### src/rtl/fft_frame_sequencer_pkg.sv
// rtl/fft_frame_sequencer_pkg.sv - shared constants and state type for the FFT frame sequencer
package fft_seq_pkg;
  localparam int N_POINTS  = 512;
  localparam int LANES     = 16;
  localparam int BEATS     = N_POINTS / LANES;
  localparam int ROM_DEPTH = 32;
  localparam int ROM_AW    = $clog2(ROM_DEPTH);
  // One bit wider than a beat index so a finished count is distinguishable from the last beat
  localparam int CNT_W     = $clog2(BEATS) + 1;

  typedef enum logic [1:0] {IDLE, FEED, WAIT_OUT, GAP} seq_state_t;
endpackage

### src/rtl/fft_frame_sequencer_if.sv
// rtl/fft_frame_sequencer_if.sv - ROM/FFT-side signals of the frame sequencer
interface fft_frame_sequencer_if;
  import fft_seq_pkg::*;

  logic [ROM_AW-1:0] rom_addr;
  logic              rom_en;
  logic              din_en;
  logic              do_en;

  modport master (output rom_addr, output rom_en, output din_en, input do_en);
  modport slave  (input rom_addr, input rom_en, input din_en, output do_en);
endinterface

### src/rtl/fft_frame_sequencer_beat_counter.sv
// rtl/fft_frame_sequencer_beat_counter.sv - beat counter saturating at TC; tc pulses on the TC-th inc
module fft_beat_counter #(
  parameter int W  = 6,
  parameter int TC = 32
) (
  input  logic         clk,
  input  logic         rstn,
  input  logic         clr,
  input  logic         inc,
  output logic [W-1:0] count,
  output logic         tc
);
  localparam logic [W-1:0] TC_V   = W'(TC);
  localparam logic [W-1:0] LAST_V = W'(TC - 1);

  logic [W-1:0] cnt_q;

  assign count = cnt_q;
  assign tc    = inc && (cnt_q == LAST_V);

  // Holding at TC makes any further inc a no-op until the next clr
  always_ff @(posedge clk or negedge rstn) begin
    if (!rstn) begin
      cnt_q <= '0;
    end else if (clr) begin
      cnt_q <= '0;
    end else if (inc && (cnt_q != TC_V)) begin
      cnt_q <= cnt_q + W'(1);
    end
  end
endmodule

### src/rtl/fft_frame_sequencer.sv
// rtl/fft_frame_sequencer.sv - feeds ROM beats into the FFT and counts its output bursts
// Optional watchdog on the output burst is built when FFT_SEQ_TMO_EN is defined.
module fft_frame_sequencer
  import fft_seq_pkg::*;
#(
  parameter int GAP_CYC = 4,
  parameter int TMO_CYC = 1024
) (
  input  logic                  clk,
  input  logic                  rstn,
  input  logic                  run,
  fft_frame_sequencer_if.master fft,
  output logic                  busy,
  output logic                  frame_done,
  output logic [15:0]           frame_cnt,
  output logic                  err_tmo
);
  localparam int                GAP_W     = (GAP_CYC > 1) ? $clog2(GAP_CYC) : 1;
  localparam logic [GAP_W-1:0]  GAP_LAST  = GAP_W'((GAP_CYC > 0) ? GAP_CYC - 1 : 0);
  localparam logic [CNT_W-1:0]  BEATS_V   = CNT_W'(BEATS);
  localparam logic [ROM_AW-1:0] ADDR_LAST = ROM_AW'(BEATS - 1);

  seq_state_t       state_q, state_d, post_frame;
  logic [CNT_W-1:0] addr_cnt, out_cnt;
  logic             addr_inc, addr_tc, out_inc, out_tc, out_done;
  logic             enter_feed, tmo_fire;
  logic [GAP_W-1:0] gap_q;
  logic [15:0]      frame_cnt_q;
  logic             din_en_q;

  assign addr_inc = (state_q == FEED);
  assign out_inc  = fft.do_en && ((state_q == FEED) || (state_q == WAIT_OUT));
  assign out_done = (out_cnt == BEATS_V) || out_tc;

  fft_beat_counter #(.W(CNT_W), .TC(BEATS)) u_addr_cnt (
    .clk   (clk),
    .rstn  (rstn),
    .clr   (enter_feed),
    .inc   (addr_inc),
    .count (addr_cnt),
    .tc    (addr_tc)
  );

  fft_beat_counter #(.W(CNT_W), .TC(BEATS)) u_out_cnt (
    .clk   (clk),
    .rstn  (rstn),
    .clr   (enter_feed),
    .inc   (out_inc),
    .count (out_cnt),
    .tc    (out_tc)
  );

  always_comb begin
    if (GAP_CYC > 0) begin
      post_frame = GAP;
    end else if (run) begin
      post_frame = FEED;
    end else begin
      post_frame = IDLE;
    end
  end

  always_comb begin
    state_d = state_q;
    case (state_q)
      IDLE:     if (run) state_d = FEED;
      // Output may finish while still feeding when the FFT overlaps frames
      FEED:     if (addr_tc) state_d = out_done ? post_frame : WAIT_OUT;
      WAIT_OUT: begin
        if (out_tc) begin
          state_d = post_frame;
        end else if (tmo_fire) begin
          state_d = IDLE;
        end
      end
      GAP:      if (gap_q == GAP_LAST) state_d = run ? FEED : IDLE;
      default:  state_d = IDLE;
    endcase
  end

  assign enter_feed = (state_d == FEED) && ((state_q != FEED) || addr_tc);

  always_ff @(posedge clk or negedge rstn) begin
    if (!rstn) begin
      state_q     <= IDLE;
      gap_q       <= '0;
      frame_cnt_q <= '0;
      din_en_q    <= 1'b0;
    end else begin
      state_q  <= state_d;
      din_en_q <= (state_q == FEED);
      if (state_q == GAP) begin
        gap_q <= gap_q + GAP_W'(1);
      end else begin
        gap_q <= '0;
      end
      if (out_tc) begin
        frame_cnt_q <= frame_cnt_q + 16'd1;
      end
    end
  end

  // The address counter parks at BEATS after a feed; report the last beat address then
  assign fft.rom_addr = addr_cnt[CNT_W-1] ? ADDR_LAST : addr_cnt[ROM_AW-1:0];
  assign fft.rom_en   = (state_q == FEED);
  assign fft.din_en   = din_en_q;
  assign busy         = (state_q != IDLE);
  assign frame_done   = out_tc;
  assign frame_cnt    = frame_cnt_q;

`ifdef FFT_SEQ_TMO_EN
  // Expires so that err_tmo is visible TMO_CYC cycles after the last input beat
  localparam logic [9:0] WD_LAST = 10'(TMO_CYC - 2);

  logic [9:0] wd_q;
  logic       err_q;

  assign tmo_fire = (state_q == WAIT_OUT) && (wd_q == WD_LAST) && !out_tc;
  assign err_tmo  = err_q;

  always_ff @(posedge clk or negedge rstn) begin
    if (!rstn) begin
      wd_q  <= '0;
      err_q <= 1'b0;
    end else begin
      if (state_q == WAIT_OUT) begin
        wd_q <= wd_q + 10'd1;
      end else begin
        wd_q <= '0;
      end
      if (tmo_fire) begin
        err_q <= 1'b1;
      end
    end
  end
`else
  assign tmo_fire = 1'b0;
  assign err_tmo  = 1'b0;
`endif
endmodule
### src/flat_wrapper.sv
// flat-port wrapper written by rule: the top's interface ports become plain ports
module fft_frame_sequencer_flat import fft_seq_pkg::*;
#(
  parameter int GAP_CYC = 4,
  parameter int TMO_CYC = 1024
)
  (clk, rstn, run, busy, frame_done, frame_cnt, err_tmo, fft_rom_addr, fft_rom_en, fft_din_en, fft_do_en);
  fft_frame_sequencer_if fft_i ();
  input  logic clk;
  input  logic rstn;
  input  logic run;
  output logic busy;
  output logic frame_done;
  output logic [15:0] frame_cnt;
  output logic err_tmo;
  output wire logic [$bits(fft_i.rom_addr)-1:0] fft_rom_addr;
  output wire logic [$bits(fft_i.rom_en)-1:0] fft_rom_en;
  output wire logic [$bits(fft_i.din_en)-1:0] fft_din_en;
  input wire logic [$bits(fft_i.do_en)-1:0] fft_do_en;
  assign fft_rom_addr = fft_i.rom_addr;
  assign fft_rom_en = fft_i.rom_en;
  assign fft_din_en = fft_i.din_en;
  assign fft_i.do_en = fft_do_en;
  fft_frame_sequencer #(.GAP_CYC(GAP_CYC), .TMO_CYC(TMO_CYC)) u_core (.clk(clk), .rstn(rstn), .run(run), .fft(fft_i), .busy(busy), .frame_done(frame_done), .frame_cnt(frame_cnt), .err_tmo(err_tmo));
endmodule
### config.mk
export PLATFORM = asap7
export DESIGN_NAME = fft_frame_sequencer_flat
export DESIGN_NICKNAME = d
export VERILOG_FILES = /design/src/rtl/fft_frame_sequencer_pkg.sv /design/src/rtl/fft_frame_sequencer_if.sv /design/src/rtl/fft_frame_sequencer_beat_counter.sv /design/src/rtl/fft_frame_sequencer.sv /design/src/flat_wrapper.sv
export SDC_FILE = /design/constraint.sdc
export NUM_CORES = 1
export LEC_CHECK = 0
export BUFFER_PORTS_ARGS = -buffer_cell BUFx4_ASAP7_75t_R
export CORE_MARGIN = 1.5
export CORE_UTILIZATION = 34
export CORNER = WC
export CTS_BUF_LIST = BUFx2_ASAP7_75t_R
export CTS_CLUSTER_DIAMETER = 20
export DETAILED_ROUTE_END_ITERATION = 16
export PLACE_DENSITY = 0.61
export SETUP_SLACK_MARGIN = 5.0
export SLEW_MARGIN = 20
export SYNTH_ARGS = -nofsm -noshare
export SYNTH_HDL_FRONTEND = slang
export SYNTH_SLANG_ARGS = --single-unit
### constraint.sdc
# times in ps, capacitances in fF
create_clock -name clk -period 1360 [get_ports clk]
set_input_delay 68 -clock clk [delete_from_list [all_inputs] [get_ports clk]]
set_output_delay 68 -clock clk [all_outputs]
set_load 2 [all_outputs]
### Word level (Yosys, flattened, before mapping)

Index checks and enable logic that the tools add are counted.
W data, S select, Z words.

* register bits: 33
* bits of input ports: 4
* output and inout port bits: 26
* logic and storage cells: 47

* add/sub/neg operators: 4
* equal/unequal tests: 11
* multiplexer cells: 13
* reductions and logical operators: 13

Operators with widths (number)
* $mux W6: 4
* $add A16 B1 Y16 const B: 1
* $add A6 B1 Y6 const B: 2
* $eq A6 B5 Y1 const B: 2
* $ne A6 B6 Y1 const B: 2
* $mux W2: 5
* $pmux W2 S4: 1
* $eq A2 B2 Y1 const B: 3
* $eq A6 B6 Y1 const B: 1
* $logic_and A1 B1 Y1: 6
* $reduce_bool A2 Y1: 3
* $mux W5: 1
* $eq A2 B1 Y1 const B: 2
* $logic_or A1 B1 Y1: 3
* $add A2 B1 Y2 const B: 1
* $logic_not A2 Y1: 1
* $mux W1: 2
* $ne A2 B1 Y1 const B: 1

### Depth between registers and ports, before layout

Gate-level depths: netlist of run 1.

* depth after elaboration: 11
* mapped depth: 7
* mapped depth without buffers: 5

### By module

A second synthesis of run 1 with hierarchy kept.

* cell total of the unflattened synthesis: 189
* area total of the unflattened synthesis: 26.725 µm²

By module, submodules not included
* fft_frame_sequencer: instances 1, cells each 109, area an instance 15.965 µm², sequential area each 7.961 µm²
* fft_beat_counter: instances 2, cells each 40, area an instance 5.380 µm², sequential area each 2.274 µm²

### Least setup slack after synthesis of run 1

OpenSTA, ideal clock, no wires.

* path type: register to register
* from: reg u_core.frame_cnt_q[3], in the netlist u_core.frame_cnt[3]
* to: reg u_core.frame_cnt_q[12], in the netlist u_core.frame_cnt[12]
* setup time: 38.1 ps
* arrival: 448.8 ps
* required time: 1321.9 ps
* slack: 873.1 ps
* stages on the path, launching flop included: 7
* path buffers: 1
* clock period less this slack: 486.9 ps
* cells stage by stage: DFFASRHQNx1 -> OR4x1 -> OR4x1 -> OR5x1 -> BUFx6f -> OR5x1 -> XNOR2x1

* cells in the longest elaborated chain, start to end: 1

Ends and longest elaborated chain
* start, declared: line fft_frame_sequencer.sv:28 `logic [15:0] frame_cnt_q;`
* start signal, assigned: line fft_frame_sequencer.sv:98 `frame_cnt_q <= frame_cnt_q + 16'd1;`
* $add A16 B1 Y16: line fft_frame_sequencer.sv:98

Every way passes these cells.
A chain may end at the register's enable or synchronous reset.

### Worst setup path after layout of run 1

* from: reg u_core.state_q[0]
* to: reg u_core.frame_cnt_q[5], in the netlist u_core.frame_cnt[5]

* cells in the longest elaborated chain, start to end: 4
* elaborated cells on any way between the ends: 5
* those cells by class: eq/ne (2); reduce/logical (3)

Ends and longest elaborated chain
* start, declared: line fft_frame_sequencer.sv:23 `seq_state_t state_q, state_d, post_frame;`
* start signal, assigned: line fft_frame_sequencer.sv:90 `state_q <= state_d;`
* $eq A2 B1 Y1 / $eq A2 B2 Y1 (equally long branches): line fft_frame_sequencer.sv:32 `assign out_inc = fft.do_en && ((state_q == FEED) || (state_q == WAIT_OUT));`
* $logic_or A1 B1 Y1 (*): line fft_frame_sequencer.sv:32
* $logic_and A1 B1 Y1 (*): line fft_frame_sequencer.sv:32
* $logic_and A1 B1 Y1 (*): line fft_frame_sequencer_beat_counter.sv:19 `assign tc = inc && (cnt_q == LAST_V);`

Mark *: on every way between the ends. The rest lies on a longest branch, timed or not.

==> results.toml, run 1 <==
[detailed_routing]
finalWirelength_um = 452
firstDrtPassIters = 2
vias = 1660
dr_wl_m3_um = 214
drc_errors = 0
vias_per_cell = 5.65
ant_nets = 0
dr.first_iter.drc_count = 31
drt-m2-wl_um = 185
wl_m4_um = 41
wl_per_cell_um = 1.54

[yosys]
yosysWarnings = 1
synth.top_cells.by_count = "DFFASRHQNx1 (33), INVx1 (27), XNOR2x2 (12), NAND2x1 (10), NOR2x1 (10)"
yosys.area.top_type = "DFFASRHQNx1"
synthesis.area_um2 = 25.9
ys_types = 30
yosys-top-cells-area = "DFFASRHQNx1 (48%), XNOR2x2 (7.4%), INVx1 (4.6%)"
avgSynthCellArea_um2 = 0.151
netlist.area_leader.share_pct = 48.3
syn_inst = 172
synth.most_common_cell = "DFFASRHQNx1"
postSynth.asyncResetShare_pct = 100
ys_seq_elements = 33
ys_seq_area_share_pct = 48.3
ys.flop_type = "DFFASRHQNx1"

[floorplan]
coreArea_um2 = 72.8
die_w_um = 11.7
io_pins = 30
start_util_pct = 35.6
core.rowCount = 31
die_h_um = 11.7
dieArea_um2 = 137

[cts]
cts_setup_buffers = 0
cts_sinks = 33
cts_tree = "built"
clk_pin_slew_worst_paths_ps = 50
h-tree-depth = 2
clock_latency_ps = 76
ctsHoldBuffers = 0
numCtsBuffers = 5
cts_resized = 0
clock_path_buffers = 2
root_buffer = "BUFx2"

[global_route]
grtUsageTotal_pct = 4.23
grt_pass1_wl_um = 755
first_global_vias = 1576
grt_max_degree = 34
grt_remaining_overflow = 0

[power]
vdd_ir_drop_max_uv = 550
power_density_mw_per_mm2 = 2770
p_leak_nw = 312

[setup_path]
path_cells = "XNOR2x1 > OR5x1 > OR4x1 > OR4x2 > XNOR2x1"
rr_worst_depth = 5
critPathSlowestCell = "DFFASRHQNx1"
cp.required_ps = 1406
critical_path.top_delay_family = "simple AND/OR/NAND/NOR gates"
path_class = "register to register"
crit_path_max_incr_delay_ps = 152
critPathMostFrequentCell = "XNOR2x1"
regToRegSetupSlack_ps = 846
worstSetupPathDepth = 5
worst-path-buf-inv = 0
reg2reg_from = "u_core.state_q[0]"
cp-end-kind = "register"
r2r-end = "u_core.frame_cnt[5]"
worstSetupStartpointType = "register"
crit_arrival_ps = 560
cp_max_fo = 10

[timing]
fin_skew_ps = 8.15
whs_ps = 4.06
hold_viol = 0
fin_setup_tns_ps = 0
clock.fmax_ghz = 1.94
slew_viol_final = 0
rsz0062_at_grt = "no"
worst_pin_slew_ps = 137
period_needed_ps = 514
post-route-period-util_pct = 37.8
maxSlewHeadroom_pct = 57.2
setup-violations-final = 0

[cells_and_area]
antenna_cells = 0
multi_input_comb_area_um2 = 11.4
finish.utilization_pct = 43.7
stdcell_area_um2 = 31.8
seq_area_um2 = 12.5
drive_above_1_share_pct = 31.5
nets = 235
synthToLayoutAreaGrowth_pct = 22.9
stdcell_count = 294
nFillCells = 390

[placement]
dp.cells = 286
dpl_cell_area_um2 = 31.3
io_buffers = 28
place.gp.congestion = 0.521
dp_hpwl_um = 340

[outcome]
status = "finished, final reports clean"

[min_path]
hold_path.class = "input pin to async pin"

[run]
maxCapViolCount = 0
==> how the worst max path moves through the flow <==
stage	from	slack, ps	endpoint
floorplan	u_core.frame_cnt[3]	873	u_core.frame_cnt[12]
CTS	u_core.state_q[0]	844	frame_done
finish	u_core.state_q[0]	846	u_core.frame_cnt[5]
global route	u_core.state_q[0]	832	frame_done
detailed placement	u_core.frame_cnt[3]	849	u_core.frame_cnt[12]
global placement	u_core.frame_cnt[3]	856	u_core.frame_cnt[12]
==> metal layers <==
metal	GRT usage [%]	vias to the layer above	part of all wire, %
M1	-	643	-
M2	8.99	940	41
M3	8.29	60	47
M4	2.25	17	9.1
M5	1.12	0	2.2
M6	0	0	0
M7	0	-	0
==> registers in the layout (all words and copies together), names as in the netlist <==
register                 count
u_core.u_out_cnt.count       6
u_core.frame_cnt            16
u_core.gap_q                 2
u_core.fft.din_en            1
u_core.state_q               2
u_core.u_addr_cnt.count      6
==> final cells by class <==
class | instances | area share (%)
clock buffer | 6 | 1.37
clock inverter | 2 | 0.366
inverter | 27 | 3.71
multi-input combinational | 102 | 35.9
sequential | 33 | 39.3
tap | 62 | 5.68
tie | 34 | 4.67
timing repair buffer | 28 | 8.98
==> where the power goes <==
part | leakage [nW] | internal [W] | switching [W]
combinational | 229 | 0.0000225 | 0.0000159
sequential | 76.0 | 0.0000279 | 0.0000104
clock | 7.07 | 0.00000380 | 0.00000748
total | 312 | 0.0000542 | 0.0000338
==> stage by stage <==
stage	setup slack [ps]	power, W
4_1_cts	844	0.0000893
3_3_place_gp	856	0.0000778
5_1_grt	832	0.0000923
2_1_floorplan	873	0.0000676
3_5_place_dp	849	0.0000780
6_report	846	0.0000883
==> cell usage in the layout, fill, tap and decap left out, types with 2 or more instances in the layout <==
master and n:
INVx2 2, OR4x2 3, INVx1 27, BUFx4 28, AND5x1 2, NOR2x1 10, AND3x1 9, XOR2x2 3
OR3x1 9, TIEHIx1 33, OR4x1 7, OR5x2 2, OAI21x1 3, AND2x2 9, OR5x1 5, DFFASRHQNx1 33
BUFx2 6, XNOR2x1 5, NAND2x1 10, XNOR2x2 12, OA21x2 5
==> cells by family after synthesis <==
logic type             synth area share, %
AND/OR/NAND/NOR                       25.5
flip-flops                            48.3
other                                0.338
XOR/XNOR                              12.7
buffers and inverters                 7.21
AO/OA/AOI/OAI                         5.97
Note: power is estimated with default switching activity, not from simulation.
==> inputs of run 2 (changes only) <==
- PLACE_DENSITY: 0.61 -> 0.63
- clock period: 1360 -> 470 ps (I/O delays scaled with it)
==> results.toml, run 2 (synthesized netlist as in run 1, its figures left out) <==
[cts]
numCtsBuffers = 5
cts_sinks = 33
clock_path_buffers = 2
clk_pin_slew_worst_paths_ps = 47
h-tree-depth = 2
root_buffer = "BUFx2"
cts_tree = "built"
clock_latency_ps = 75

[floorplan]
die_h_um = 11.7
io_pins = 30
coreArea_um2 = 72.8
start_util_pct = 35.6
die_w_um = 11.7
dieArea_um2 = 137
core.rowCount = 31

[setup_path]
path_cells = "OR4x1 > OR4x1 > OR5x1 > BUFx6f > BUFx6f > XNOR2x2"
critPathSlowestCell = "DFFASRHQNx1"
path_class = "register to register"
cp-end-kind = "register"
rr_worst_depth = 6
cp.required_ps = 519
crit_arrival_ps = 507
crit_path_max_incr_delay_ps = 100
worstSetupStartpointType = "register"
cp_max_fo = 7

[outcome]
status = "finished, final reports clean"

[global_route]
grt_remaining_overflow = 0
grt_pass1_wl_um = 782
grtUsageTotal_pct = 4.36
first_global_vias = 1698
grt_max_degree = 34

[detailed_routing]
vias = 1818
finalWirelength_um = 469
dr.first_iter.drc_count = 42
ant_nets = 0
vias_per_cell = 5.49
firstDrtPassIters = 2
drc_errors = 0
wl_per_cell_um = 1.42

[timing]
clock.fmax_ghz = 2.18
rsz0062_at_grt = "yes"
worst_pin_slew_ps = 230
fin_skew_ps = 6.87
post-route-period-util_pct = 97.5
hold_viol = 0
slew_viol_final = 0
fin_ws_ps = 11.8
maxSlewHeadroom_pct = 28.0
period_needed_ps = 458
setup-violations-final = 0
whs_ps = 16.5

[cells_and_area]
final_cell_mix = "BUFx2 (41), DFFASRHQNx1 (33), TIEHIx1 (33)"
final_common_cell = "BUFx2"
nets = 273
antenna_cells = 0
synthToLayoutAreaGrowth_pct = 34.5
largest_reg_flops = 16
stdcell_area_um2 = 34.8
drive_above_1_share_pct = 41.3
stdcell_count = 331

[min_path]
whs_path_depth = 3
hold_path.class = "input pin to register"

[power]
vdd_ir_drop_max_uv = 1870
p_leak_nw = 364
total_power_w = 0.000272
power_density_mw_per_mm2 = 7820

[placement]
dpl_cell_area_um2 = 33.4
post-place-ws_ps = -0.214
dp.cells = 314
dp_hpwl_um = 362
io_buffers = 28
place.gp.congestion = 0.532

[run]
maxCapViolCount = 0
run 2: cell count changes in the layout (fill, tap and decap cells not counted):
cell / delta
INVx2: -1
NOR3x1: -1
BUFx3: +1
NOR3x2: +1
BUFx2: +35
BUFx6f: +2
run 2: worst paths after layout:
kind / from / endpoint / slack, ps
hold / removal: run / u_core.state_q[0] / 17
max in group asynchronous: rstn / u_core.u_addr_cnt.count[3] / 375
hold reg to reg: u_core.frame_cnt[15] / u_core.frame_cnt[15] / 99
setup reg to reg: u_core.frame_cnt[5] / u_core.frame_cnt[8] / 12
setup / recovery: u_core.frame_cnt[5] / u_core.frame_cnt[8] / 12
min in group asynchronous: rstn / u_core.frame_cnt[10] / 37
run 2: layer usage:
metal  up-vias  wire length (µm)  track usage (%)
M7           -                 0                0
M6           0                 0                0
M5           0                13             1.48
M4          19                33             1.93
M3          67               224             8.18
M2        1017               198             9.78
M1         715                 -                -
run 2: metrics by stage:
step	setup TNS (ps)	util (%)
3_3_place_gp	0	45.9
4_1_cts	0	47.2
2_1_floorplan	-37.5	-
6_report	0	47.9
3_5_place_dp	-0.214	45.9
5_1_grt	0	47.9
run 2: report_power, final:
group / switching [W] / internal [W]
combinational: 0.0000677 / 0.0000799
clock: 0.0000207 / 0.0000106
sequential: 0.0000123 / 0.0000808
run 2: critical path: cells and delay by family (launching register included):
family,cells,cell delay [ps]
flops,1,100
buf+inv,2,71
simple gates,3,219
xor+xnor,1,41
run 2: timing repair:
item / 4_1_cts / 5_1_grt
setup buffers: 3 / 4
resized for setup: 0 / 4
hold buffers: 3 / 0
pin swaps: 1 / 10
endpoints found under the hold margin: 34 / 0
setup endpoints to repair: 3 / 4
run 2: final cells by class:
type / count / area (µm²)
clock inverter: 1 / 0.0583
clock buffer: 6 / 0.437
fill: 384 / 37.9
tap: 62 / 1.81
inverter: 27 / 1.18
sequential: 33 / 12.5
multi-input combinational: 102 / 11.6
tie: 34 / 1.49
timing repair buffer: 66 / 5.79
